**config.mk**
```make
export PLATFORM = asap7
export DESIGN_NAME = epmp_mdr_ctrl
export DESIGN_NICKNAME = d
export VERILOG_FILES = /design/src/rtl/epmp_mdr_ctrl.sv
export SDC_FILE = /design/constraint.sdc
export NUM_CORES = 1
export LEC_CHECK = 0
export BUFFER_PORTS_ARGS = -buffer_cell BUFx3_ASAP7_75t_R
export CORE_UTILIZATION = 30
export CORNER = WC
export CTS_BUF_LIST = BUFx4_ASAP7_75t_R BUFx8_ASAP7_75t_R
export DETAILED_ROUTE_END_ITERATION = 16
export PLACE_DENSITY = 0.64
export SETUP_SLACK_MARGIN = 2.0
export SYNTH_ARGS = -nofsm -noshare
export SYNTH_HDL_FRONTEND = slang
export SYNTH_SLANG_ARGS = --single-unit
export TNS_END_PERCENT = 20
```
**constraint.sdc**
```tcl
# times in ps, capacitances in fF
create_clock -name clk -period 390 [get_ports clk]
set_input_delay 19.5 -clock clk [delete_from_list [all_inputs] [get_ports clk]]
set_output_delay 19.5 -clock clk [all_outputs]
set_load 2 [all_outputs]
```
**src/rtl/epmp_mdr_ctrl.sv**
```systemverilog
// EPMP memory data register and bus-cycle controller.
// Runs byte/word read and write cycles on the 8-bit memory bus.
module epmp_mdr_ctrl #(
   parameter int WAIT_STATES = 2
) (
   input  logic        clk,
   input  logic        rst,
   input  logic [15:0] A,
   input  logic        rd_req,
   input  logic        wr_req,
   input  logic        word,
   input  logic [7:0]  IBL,
   input  logic [7:0]  IBH,
   output logic [15:0] mem_addr,
   output logic [7:0]  mem_dout,
   input  logic [7:0]  mem_din,
   output logic        mem_oe,
   output logic        mem_we,
   output logic        busy,
   output logic        done,
   output logic [7:0]  MDR_L,
   output logic [7:0]  MDR_H
);

   localparam logic [1:0] IDLE   = 2'd0;
   localparam logic [1:0] SETUP  = 2'd1;
   localparam logic [1:0] STROBE = 2'd2;
   localparam logic [1:0] DONE   = 2'd3;
   localparam logic [3:0] WS     = 4'(WAIT_STATES);

   logic [1:0]  state;
   logic        hi_sel;
   logic [3:0]  wcnt;
   logic        op_rd;
   logic        word_q;
   logic [15:0] a_q;
   logic [7:0]  ibl_q;
   logic [7:0]  ibh_q;

   assign busy = (state != IDLE);

   always_ff @(posedge clk) begin
      if (rst) begin
         state    <= IDLE;
         hi_sel   <= 1'b0;
         wcnt     <= 4'd0;
         op_rd    <= 1'b0;
         word_q   <= 1'b0;
         a_q      <= 16'd0;
         ibl_q    <= 8'd0;
         ibh_q    <= 8'd0;
         mem_addr <= 16'd0;
         mem_dout <= 8'd0;
         mem_oe   <= 1'b0;
         mem_we   <= 1'b0;
         done     <= 1'b0;
         MDR_L    <= 8'd0;
         MDR_H    <= 8'd0;
      end else begin
         case (state)
            IDLE: begin
               if (rd_req || wr_req) begin
                  op_rd    <= rd_req;
                  word_q   <= word;
                  a_q      <= A;
                  ibl_q    <= IBL;
                  ibh_q    <= IBH;
                  hi_sel   <= 1'b0;
                  mem_addr <= A;
                  if (!rd_req)
                     mem_dout <= IBL;
                  state    <= SETUP;
               end
            end
            SETUP: begin
               wcnt   <= WS;
               mem_oe <= op_rd;
               mem_we <= !op_rd;
               state  <= STROBE;
            end
            STROBE: begin
               if (wcnt != 4'd0) begin
                  wcnt <= wcnt - 4'd1;
               end else begin
                  mem_oe <= 1'b0;
                  mem_we <= 1'b0;
                  if (op_rd) begin
                     if (hi_sel) begin
                        MDR_H <= mem_din;
                     end else begin
                        MDR_L <= mem_din;
                        MDR_H <= 8'd0;
                     end
                  end
                  // Second byte goes back through SETUP so strobes drop across the address change
                  if (word_q && !hi_sel) begin
                     hi_sel   <= 1'b1;
                     mem_addr <= a_q + 16'd1;
                     if (!op_rd)
                        mem_dout <= ibh_q;
                     state    <= SETUP;
                  end else begin
                     done  <= 1'b1;
                     state <= DONE;
                  end
               end
            end
            DONE: begin
               done   <= 1'b0;
               hi_sel <= 1'b0;
               state  <= IDLE;
            end
            default: state <= IDLE;
         endcase
      end
   end

endmodule

```
* Yosys cells after proc, flatten, opt, wreduce, memory -nomap -nowiden
Index checks and enable logic that the tools add are counted.
** Storage, ports and cells
- Register bits after elaboration :: 76
- Input bits :: 45
- Output and inout bits :: 44
- Word-level logic and storage cells :: 76
** Operators by class
- $add $sub $neg :: 2
- Equality and inequality tests :: 10
- Multiplexer cells :: 27
- Bitwise operators :: 2
- Reductions and logical operators :: 21
** Operator list (count)
- two-way mux 16 bit :: 3
- two-way mux 8 bit :: 6
- case mux 16 bit (2 select lines) :: 1
- adder 16 x 1 -> 16 bit (second input constant) :: 1
- case mux 8 bit (2 select lines) :: 1
- inequality test 2 bit (second input constant) :: 7
- AND reduction 4 bit :: 3
- case mux 2 bit (4 select lines) :: 1
- case mux 4 bit (2 select lines) :: 1
- AND reduction 2 bit :: 4
- nonzero test 2 bit :: 4
- two-way mux 1 bit :: 6
- two-way mux 2 bit :: 3
- case mux 1 bit (2 select lines) :: 3
- AND reduction 3 bit :: 2
- AND reduction 6 bit :: 1
- == test 2 bit (second input constant) :: 2
- two-way mux 4 bit :: 1
- nonzero test 4 bit :: 1
- subtractor 4 x 1 -> 4 bit (second input constant) :: 1
- case mux 1 bit (3 select lines) :: 1
- nonzero test 3 bit :: 1
- == test 2 x 1 -> 1 bit (second input constant) :: 1
- logical NOT 1 bit :: 2
- other kinds (4) :: 5

* Depth between registers and ports, before layout
Gate-level depths: netlist (run 1).
- Word-level depth :: 5
- Gate-level depth with buffers :: 9
- Gate-level depth less buffers :: 5

* Worst setup path after synthesis (run 1)
Ideal clock, no wire load.
- Kind :: register -> register
- From :: reg state[1]
- To :: reg mem_dout[6]
- Setup time :: 27.3 ps
- Arrival time :: 403.0 ps
- Data required time :: 362.7 ps
- Setup slack :: -40.3 ps
- Stages on the path, launching flop included :: 10
- Buffers on the path :: 4
- Clock period less this slack :: 430.3 ps
- Cells stage by stage :: DFFHQNx1 > BUFx2 > AND2x2 > AO21x1 > AO222x2 > BUFx6f > BUFx6f > NAND2x1 > OA211x2 > BUFx3
** On the way
- Word-level cells in the longest chain between the ends :: 3
- Elaborated cells on any way between the ends :: 10
- Classes of those cells :: eq/ne (6); mux (1); reduce/logical (3)
** RTL lines
- start, declared :: RTL line 31 : logic [1:0] state;
- start signal, assigned :: RTL line 44 : state <= IDLE;
- start signal, assigned :: RTL line 72 : state <= SETUP;
- start signal, assigned :: RTL line 79 : state <= STROBE;
- == test 2 bit or logical NOT 2 bit (tied branches) :: RTL line 60 : case (state)
- inequality test 2 bit (no line) or nonzero test 2 bit (tied branches)
- AND reduction 6 bit (no line)
- end signal, assigned :: RTL line 100 : mem_dout <= ibh_q;
- end, declared :: RTL line 15 : output logic [7:0] mem_dout,
Several ways; a longest one is shown, not always the timed one.
A chain may end at the register's enable or synchronous reset.

* Worst setup path after layout (run 1)
- From :: reg a_q[1]
- To :: reg mem_addr[12]
** On the way
- Word-level cells in the longest chain between the ends :: 4
** RTL lines
- start, declared :: RTL line 36 : logic [15:0] a_q;
- start signal, assigned :: RTL line 49 : a_q <= 16'd0;
- start signal, assigned :: RTL line 65 : a_q <= A;
- adder 16 x 1 -> 16 bit :: RTL line 98 : mem_addr <= a_q + 16'd1;
- two-way mux 16 bit :: RTL line 96 : if (word_q && !hi_sel) begin
- two-way mux 16 bit :: RTL line 82 : if (wcnt != 4'd0) begin
- case mux 16 bit (2 select lines) :: RTL line 60
- end signal, assigned :: RTL line 98
- end, declared :: RTL line 14 : output logic [15:0] mem_addr,
Every way passes these cells. The select of a mux whose other input is x is not followed.

==> reports/metrics.yaml, run 1 <==
synth:
  synth.net_count: 505
  synth_cell_types: 33
  ys_ff_latch: 76
  synth_ff_type: "DFFHQNx1"
  avgSynthCellArea_um2: 0.1244
  async_reset_ff_share_pct: 0
  synthCells: 460
  yosys_warnings: 1
  yosys.area_share.xor_xnor_pct: 2.241
  synthAdderAreaFrac_pct: 0
  synth_compound_area_share_pct: 26.24
  synthSimpleGateAreaFrac_pct: 18.34
  synthesis.area_um2: 57.24
  synth_comb_area_leader: "compound AO/OA/AOI/OAI gates"
  ys_seq_area_share_pct: 38.72
detailed_routing:
  drt_drc_violations_left: 0
  routed_wl_mm: 1.294
  wl_m3_um: 601
  routedWlPerCell_um: 1.773
  vias: 4465
  drt_iter0_drc: 67
  dr.pass1.iters: 2
  wl_m4_um: 123
  wl_m2_um: 524
  ant_nets: 0
  vias_per_cell: 6.116
finish:
  nNetsFinal: 670
  drive_gt1_share_pct: 55.87
  area.growth.synth_to_final_pct: 30.39
  final_core_util_pct: 40.15
  final_cells: 730
  antenna_cells: 0
  fillers: 911
hold_path:
  hold_path.class: "in2reg"
place:
  place_congestion: 0.5320
  placed_cells: 629
  port-buffer-count: 88
  dp_hpwl_um: 899.9
timing:
  grt_setup_unrepaired: "true"
  clock_skew_ps: 7.359
  drv_slew: 0
  setup_slack_ps: -17.56
  finalHoldViolCount: 0
  period_minus_slack_ps: 407.6
  tightestPinTransition_ps: 133.6
  final-setup-viol-count: 18
  max_slew_margin_pct: 58.25
  max_freq_mhz: 2454
  fin_crit_sh_pct: 104.5
power:
  vdd_ir_drop_max_mv: 2.181
  powerDensity_mw_per_mm2: 7873
  p_leak_nw: 976.1
  finalPower_mw: 0.5876
clock_network:
  h-tree-depth: 3
  clockBufferDepth: 2
  cts_buffers: 9
  clk_latency_ps: 93
  root_buffer: "BUFx4"
  cts.sinks: 76
  clk_pin_slew_worst_paths_ps: 40
  cts_tree: "done"
global_routing:
  grt_use_total_pct: 6.337
  grt_use_m3_pct: 12.23
  grt_pass1_wl_mm: 2.066
  grt_pass1_vias: 4346
  grt_use_m2_pct: 14.46
  gr-total-overflow: 0
  grt_max_degree: 51
  grt_use_m4_pct: 2.496
  busiest_layer: "M2"
outcome:
  status: "finished with violations"
  violations: "setup timing"
run:
  maxCapViolations: 0
setup_path:
  worst_ep_required_time_ps: 458
  crit_path_start_kind: "register"
  path_class: "reg2reg"
  crit_fanout: 3
  end_kind: "register"
  worstPathArrival_ps: 475
floorplan:
  rows: 50
  die_x_um: 15.81
  dieArea_um2: 250.1
  initial_core_util_pct: 30.79
  coreArea_um2: 185.9
  ios: 89
  die_h_um: 15.81
==> state kept, by name, summed over array words and instances, names as in the netlist <==
register / flops
state: 2
MDR_L: 8
word_q: 1
mem_addr: 16
mem_dout: 8
wcnt: 4
op_rd: 1
mem_we: 1
ibh_q: 8
hi_sel: 1
a_q: 16
done: 1
MDR_H: 8
mem_oe: 1
==> cell usage after synthesis, drive strengths merged (4+ instances only) <==
cell type / n / area [um^2]
DFFHQN: 76 / 22.16
BUF: 71 / 5.890
INV: 54 / 2.391
OA211: 52 / 6.065
NAND2: 43 / 3.762
AO21: 30 / 2.624
OA21: 26 / 2.654
AND3: 18 / 1.575
AND2: 16 / 1.400
OR3: 16 / 1.400
NOR2: 12 / 1.050
OAI21: 10 / 1.166
AOI211: 7 / 1.225
XNOR2: 6 / 0.9623
AOI21: 4 / 0.4666
==> per-stage QoR <==
step                setup TNS, ps  area (um^2)  hold slack, ps  setup WS, ps
global route               -445.0        74.64           1.265        -26.43
detailed placement         -332.4        66.44           57.33        -15.00
global placement           -192.6        66.44           58.52        -12.29
CTS                        -106.4        74.14         0.02369        -14.56
floorplan                  -290.9        57.58           28.97        -30.86
finish                     -125.7        74.64           6.870        -17.56
==> what timing repair did <==
action                                  CTS  global route
gates cloned                              1             0
setup buffers                             6             1
hold endpoints to repair                 60             5
pin swaps                                 6             8
gates resized for setup                   6             4
hold buffers                             72             5
endpoints found under the setup margin   38            39
==> routing by layer <==
metal  part of all wire [%]  vias to the layer above
M6                        0                        0
M4                      9.5                       43
M1                        -                     1844
M2                       40                     2345
M7                        0                        -
M3                       46                      233
M5                      3.4                        0
==> where the power goes <==
group / total, mW / switching, mW / internal [mW] / leakage, nW
Sequential: 0.247 / 0.0176 / 0.229 / 208
Combinational: 0.233 / 0.108 / 0.124 / 745
Clock: 0.107 / 0.0661 / 0.0414 / 23.3
Total: 0.588 / 0.192 / 0.395 / 976
==> path summary, 6_finish.rpt <==
kind / cells past startpoint / slack [ps] / startpoint / endpoint
max: 6 / -18 / a_q[1]$_SDFFE_PP0P_ / mem_addr[12]$_SDFFE_PP0P_
min: 4 / 7 / mem_din[6] / MDR_H[6]$_SDFFE_PP0P_
max reg2reg: 6 / -18 / a_q[1]$_SDFFE_PP0P_ / mem_addr[12]$_SDFFE_PP0P_
min reg2reg: 1 / 85 / mem_addr[7]$_SDFFE_PP0P_ / mem_addr[7]$_SDFFE_PP0P_
==> final cells by class <==
class | count | area, um^2 | area share (%)
multi-input cells | 260 | 27.08 | 36.28
flip-flops and latches | 76 | 22.16 | 29.69
repair buffers | 224 | 18.37 | 24.61
well taps | 100 | 2.916 | 3.907
inverters | 54 | 2.420 | 3.243
clock buffers | 10 | 1.021 | 1.367
clock inverters | 6 | 0.6707 | 0.8986
==> cell usage in the layout (no fill, tap or decap), types with 3 or more instances in the layout <==
cell / instances
AND2x2: 15
AND3x1: 18
AO21x1: 30
AOI211x1: 7
AOI21x1: 4
BUFx2: 114
BUFx3: 102
BUFx4: 10
BUFx6f: 7
DFFHQNx1: 76
INVx1: 52
INVx2: 3
NAND2x1: 42
NOR2x1: 12
OA211x2: 52
OA21x2: 27
OAI21x1: 10
OR3x1: 16
OR4x1: 3
XNOR2x2: 6
==> cells by family after synthesis <==
logic type             after synthesis
XOR/XNOR                             8
buffers and inverters              125
AND/OR/NAND/NOR                    117
AO/OA/AOI/OAI                      134
flip-flops                          76
==> worst max-delay path, stage by stage, from the launching register on <==
cell      delay (ps)
DFFHQNx1          87
OR5x1             88
BUFx3             40
OR3x1             50
XNOR2x2           43
OA211x2           50
AOI211x1          24
Note: power is estimated with default switching activity, not from simulation.
==> run 2: changes to the inputs <==
--- a/config.mk
+++ b/config.mk
@@ -6,11 +6,13 @@
 export NUM_CORES = 1
 export LEC_CHECK = 0
 export BUFFER_PORTS_ARGS = -buffer_cell BUFx3_ASAP7_75t_R
+export CELL_PAD_IN_SITES_DETAIL_PLACEMENT = 0
+export CELL_PAD_IN_SITES_GLOBAL_PLACEMENT = 2
 export CORE_UTILIZATION = 30
 export CORNER = WC
 export CTS_BUF_LIST = BUFx4_ASAP7_75t_R BUFx8_ASAP7_75t_R
 export DETAILED_ROUTE_END_ITERATION = 16
-export PLACE_DENSITY = 0.64
+export PLACE_DENSITY = 0.86
 export SETUP_SLACK_MARGIN = 2.0
 export SYNTH_ARGS = -nofsm -noshare
 export SYNTH_HDL_FRONTEND = slang
==> run 2 against run 1 <==
The flow still finishes with violations (setup timing). Core utilization shrank 0.27 points. Final cell count is 0.55% lower. Routed wire length rose by 1.8%. Combinational power barely moved. Fmax about the same. Setup slack worse by 0.37 ps. Design area shrank 0.66%. Sequential share of layout area grew 0.20 points. Power down 0.16%. Critical path type unchanged. Largest cell class unchanged. Largest power group unchanged.
==> reports/metrics.yaml, run 2 (synthesized netlist as in run 1, its figures left out) <==
detailed_routing:
  wl_m3_um: 616  # was 601 um
  routed_wl_mm: 1.317  # was 1.294 mm
  dr.pass1.iters: 4  # was 2
  wl_m2_um: 538  # was 524 um
  drt_drc_violations_left: 0  # unchanged
  vias_per_cell: 6.248  # was 6.116
  routedWlPerCell_um: 1.814  # was 1.773 um
  ant_nets: 0  # unchanged
  drt_iter0_drc: 103  # was 67
  wl_m4_um: 116  # was 123 um
  vias: 4536  # was 4465
setup_path:
  path_class: "reg2reg"  # unchanged
  worst_ep_required_time_ps: 465  # was 458 ps
  end_kind: "register"  # unchanged
  crit_fanout: 6  # was 3
  crit_path_start_kind: "register"  # unchanged
  worstPathArrival_ps: 482  # was 475 ps
outcome:
  status: "finished with violations"  # unchanged
  violations: "setup timing"  # unchanged
timing:
  setup_slack_ps: -17.93  # was -17.56 ps
  fin_crit_sh_pct: 104.6  # was 104.5%
  tightestPinTransition_ps: 141.2  # was 133.6 ps
  max_freq_mhz: 2451  # was 2454 MHz
  grt_setup_unrepaired: "true"  # unchanged
  final-setup-viol-count: 24  # was 18
  clock_skew_ps: 5.626  # was 7.359 ps
  period_minus_slack_ps: 407.9  # was 407.6 ps
  max_slew_margin_pct: 55.89  # was 58.25%
  drv_slew: 0  # unchanged
  finalHoldViolCount: 0  # unchanged
finish:
  drive_gt1_share_pct: 55.91  # was 55.87%
  top_regs: "a_q x16, mem_addr x16"  # unchanged
  antenna_cells: 0  # unchanged
  final_common_cell: "BUFx2"  # unchanged
  fillers: 922  # was 911
  nNetsFinal: 666  # was 670
  final_cell_mix: "BUFx2 (119), BUFx3 (94), DFFHQNx1 (76), OA211x2 (52), INVx1 (51)"  # was BUFx2 (114), BUFx3 (102), DFFHQNx1 (76), INVx1 (52), OA211x2 (52)
  final_cells: 726  # was 730
  area.growth.synth_to_final_pct: 29.52  # was 30.39%
clock_network:
  cts_tree: "done"  # unchanged
  h-tree-depth: 3  # unchanged
  cts.sinks: 76  # unchanged
  clk_latency_ps: 94  # was 93 ps
  clockBufferDepth: 2  # unchanged
  clk_pin_slew_worst_paths_ps: 38  # was 40 ps
  root_buffer: "BUFx4"  # unchanged
  cts_buffers: 9  # unchanged
global_routing:
  grt_max_degree: 51  # unchanged
  grt_use_total_pct: 6.488  # was 6.337%
  gr-total-overflow: 0  # unchanged
  busiest_layer: "M2"  # unchanged
  grt_use_m2_pct: 14.34  # was 14.46%
  grt_use_m4_pct: 2.814  # was 2.496%
  grt_pass1_vias: 4412  # was 4346
  grt_use_m3_pct: 12.70  # was 12.23%
  grt_pass1_wl_mm: 2.089  # was 2.066 mm
floorplan:
  die_x_um: 15.81  # unchanged
  rows: 50  # unchanged
  coreArea_um2: 185.9  # unchanged
  initial_core_util_pct: 30.79  # unchanged
  ios: 89  # unchanged
  dieArea_um2: 250.1  # unchanged
  die_h_um: 15.81  # unchanged
power:
  finalPower_mw: 0.5867  # was 0.5876 mW
  powerDensity_mw_per_mm2: 7913  # was 7873 mW/mm^2
  p_leak_nw: 966.6  # was 976.1 nW
  vdd_ir_drop_max_mv: 2.136  # was 2.181 mV
place:
  dp_hpwl_um: 925  # was 899.9 um
  placed_cells: 623  # was 629
  port-buffer-count: 88  # unchanged
  place_congestion: 0.5317  # was 0.5320
hold_path:
  hold_path.class: "in2reg"  # unchanged
run:
  maxCapViolations: 0  # unchanged
## run 2: changes by cell type in the layout (fill, tap and decap cells not counted), sizes merged
cell | previous run | this run
INV | 59 | 61
CKINVDC | 1 | 0
BUF | 234 | 228
AO222 | 1 | 2
## run 2: critical path, cell delays in order (launching register included)
cell and delay (ps):
DFFHQNx1 89, OR5x1 102, OR2x4 61, OR3x1 55
XOR2x2 54, AO21x1 27
## run 2: area by class of cell
type,instances,area [um^2],area share [%]
clock buffer,9,0.9185,1.239
clock inverter,7,0.6269,0.8456
inverter,54,2.435,3.284
multi-input combinational,261,27.31,36.83
sequential,76,22.16,29.89
tap,100,2.916,3.933
timing repair buffer,219,17.77,23.97
## run 2: metal layers
metal / vias to the layer above / part of all wire (%)
M7: - / 0
M5: 0 / 3.5
M6: 0 / 0
M3: 226 / 47
M2: 2429 / 41
M1: 1841 / -
M4: 40 / 8.8
## run 2: worst paths after layout
| path | from | endpoint | slack (ps) | cells after the start |
|---|---|---|---|---|
| setup reg to reg | a_q[0]$_SDFFE_PP0P_ | mem_addr[15]$_SDFFE_PP0P_ | -18 | 5 |
| hold / removal | rst | mem_addr[14]$_SDFFE_PP0P_ | 6 | 4 |
| hold reg to reg | mem_addr[1]$_SDFFE_PP0P_ | mem_addr[1]$_SDFFE_PP0P_ | 86 | 1 |
| setup / recovery | a_q[0]$_SDFFE_PP0P_ | mem_addr[15]$_SDFFE_PP0P_ | -18 | 5 |
## run 2: power by group
| group | total, mW | internal, mW | leakage (nW) | switching (mW) |
|---|---|---|---|---|
| Combinational | 0.231 | 0.121 | 733 | 0.109 |
| Sequential | 0.247 | 0.229 | 208 | 0.0177 |
| Clock | 0.109 | 0.0402 | 25.1 | 0.0691 |
## run 2: what timing repair did
action / CTS / global route
endpoints found under the setup margin: 35 / 42
gates resized for setup: 4 / 3
cloned: 1 / 1
hold buffers: 73 / 3
pin swaps: 8 / 14
setup buffers: 6 / 3
hold endpoints to repair: 61 / 3
## run 2: per-stage QoR
stage               hold WS [ps]  util [%]  worst slack [ps]  TNS (ps)  cell area, um^2
floorplan                  28.97         -            -30.86    -290.9            57.58
global placement           57.92     35.44            -11.98    -95.62            65.87
detailed placement         56.72     35.44            -21.57    -186.7            65.87
CTS                       0.3352     39.54            -15.76    -162.5            73.50
global route              0.5149     39.88            -29.29    -552.3            74.14
finish                     5.653     39.88            -17.93    -195.9            74.14
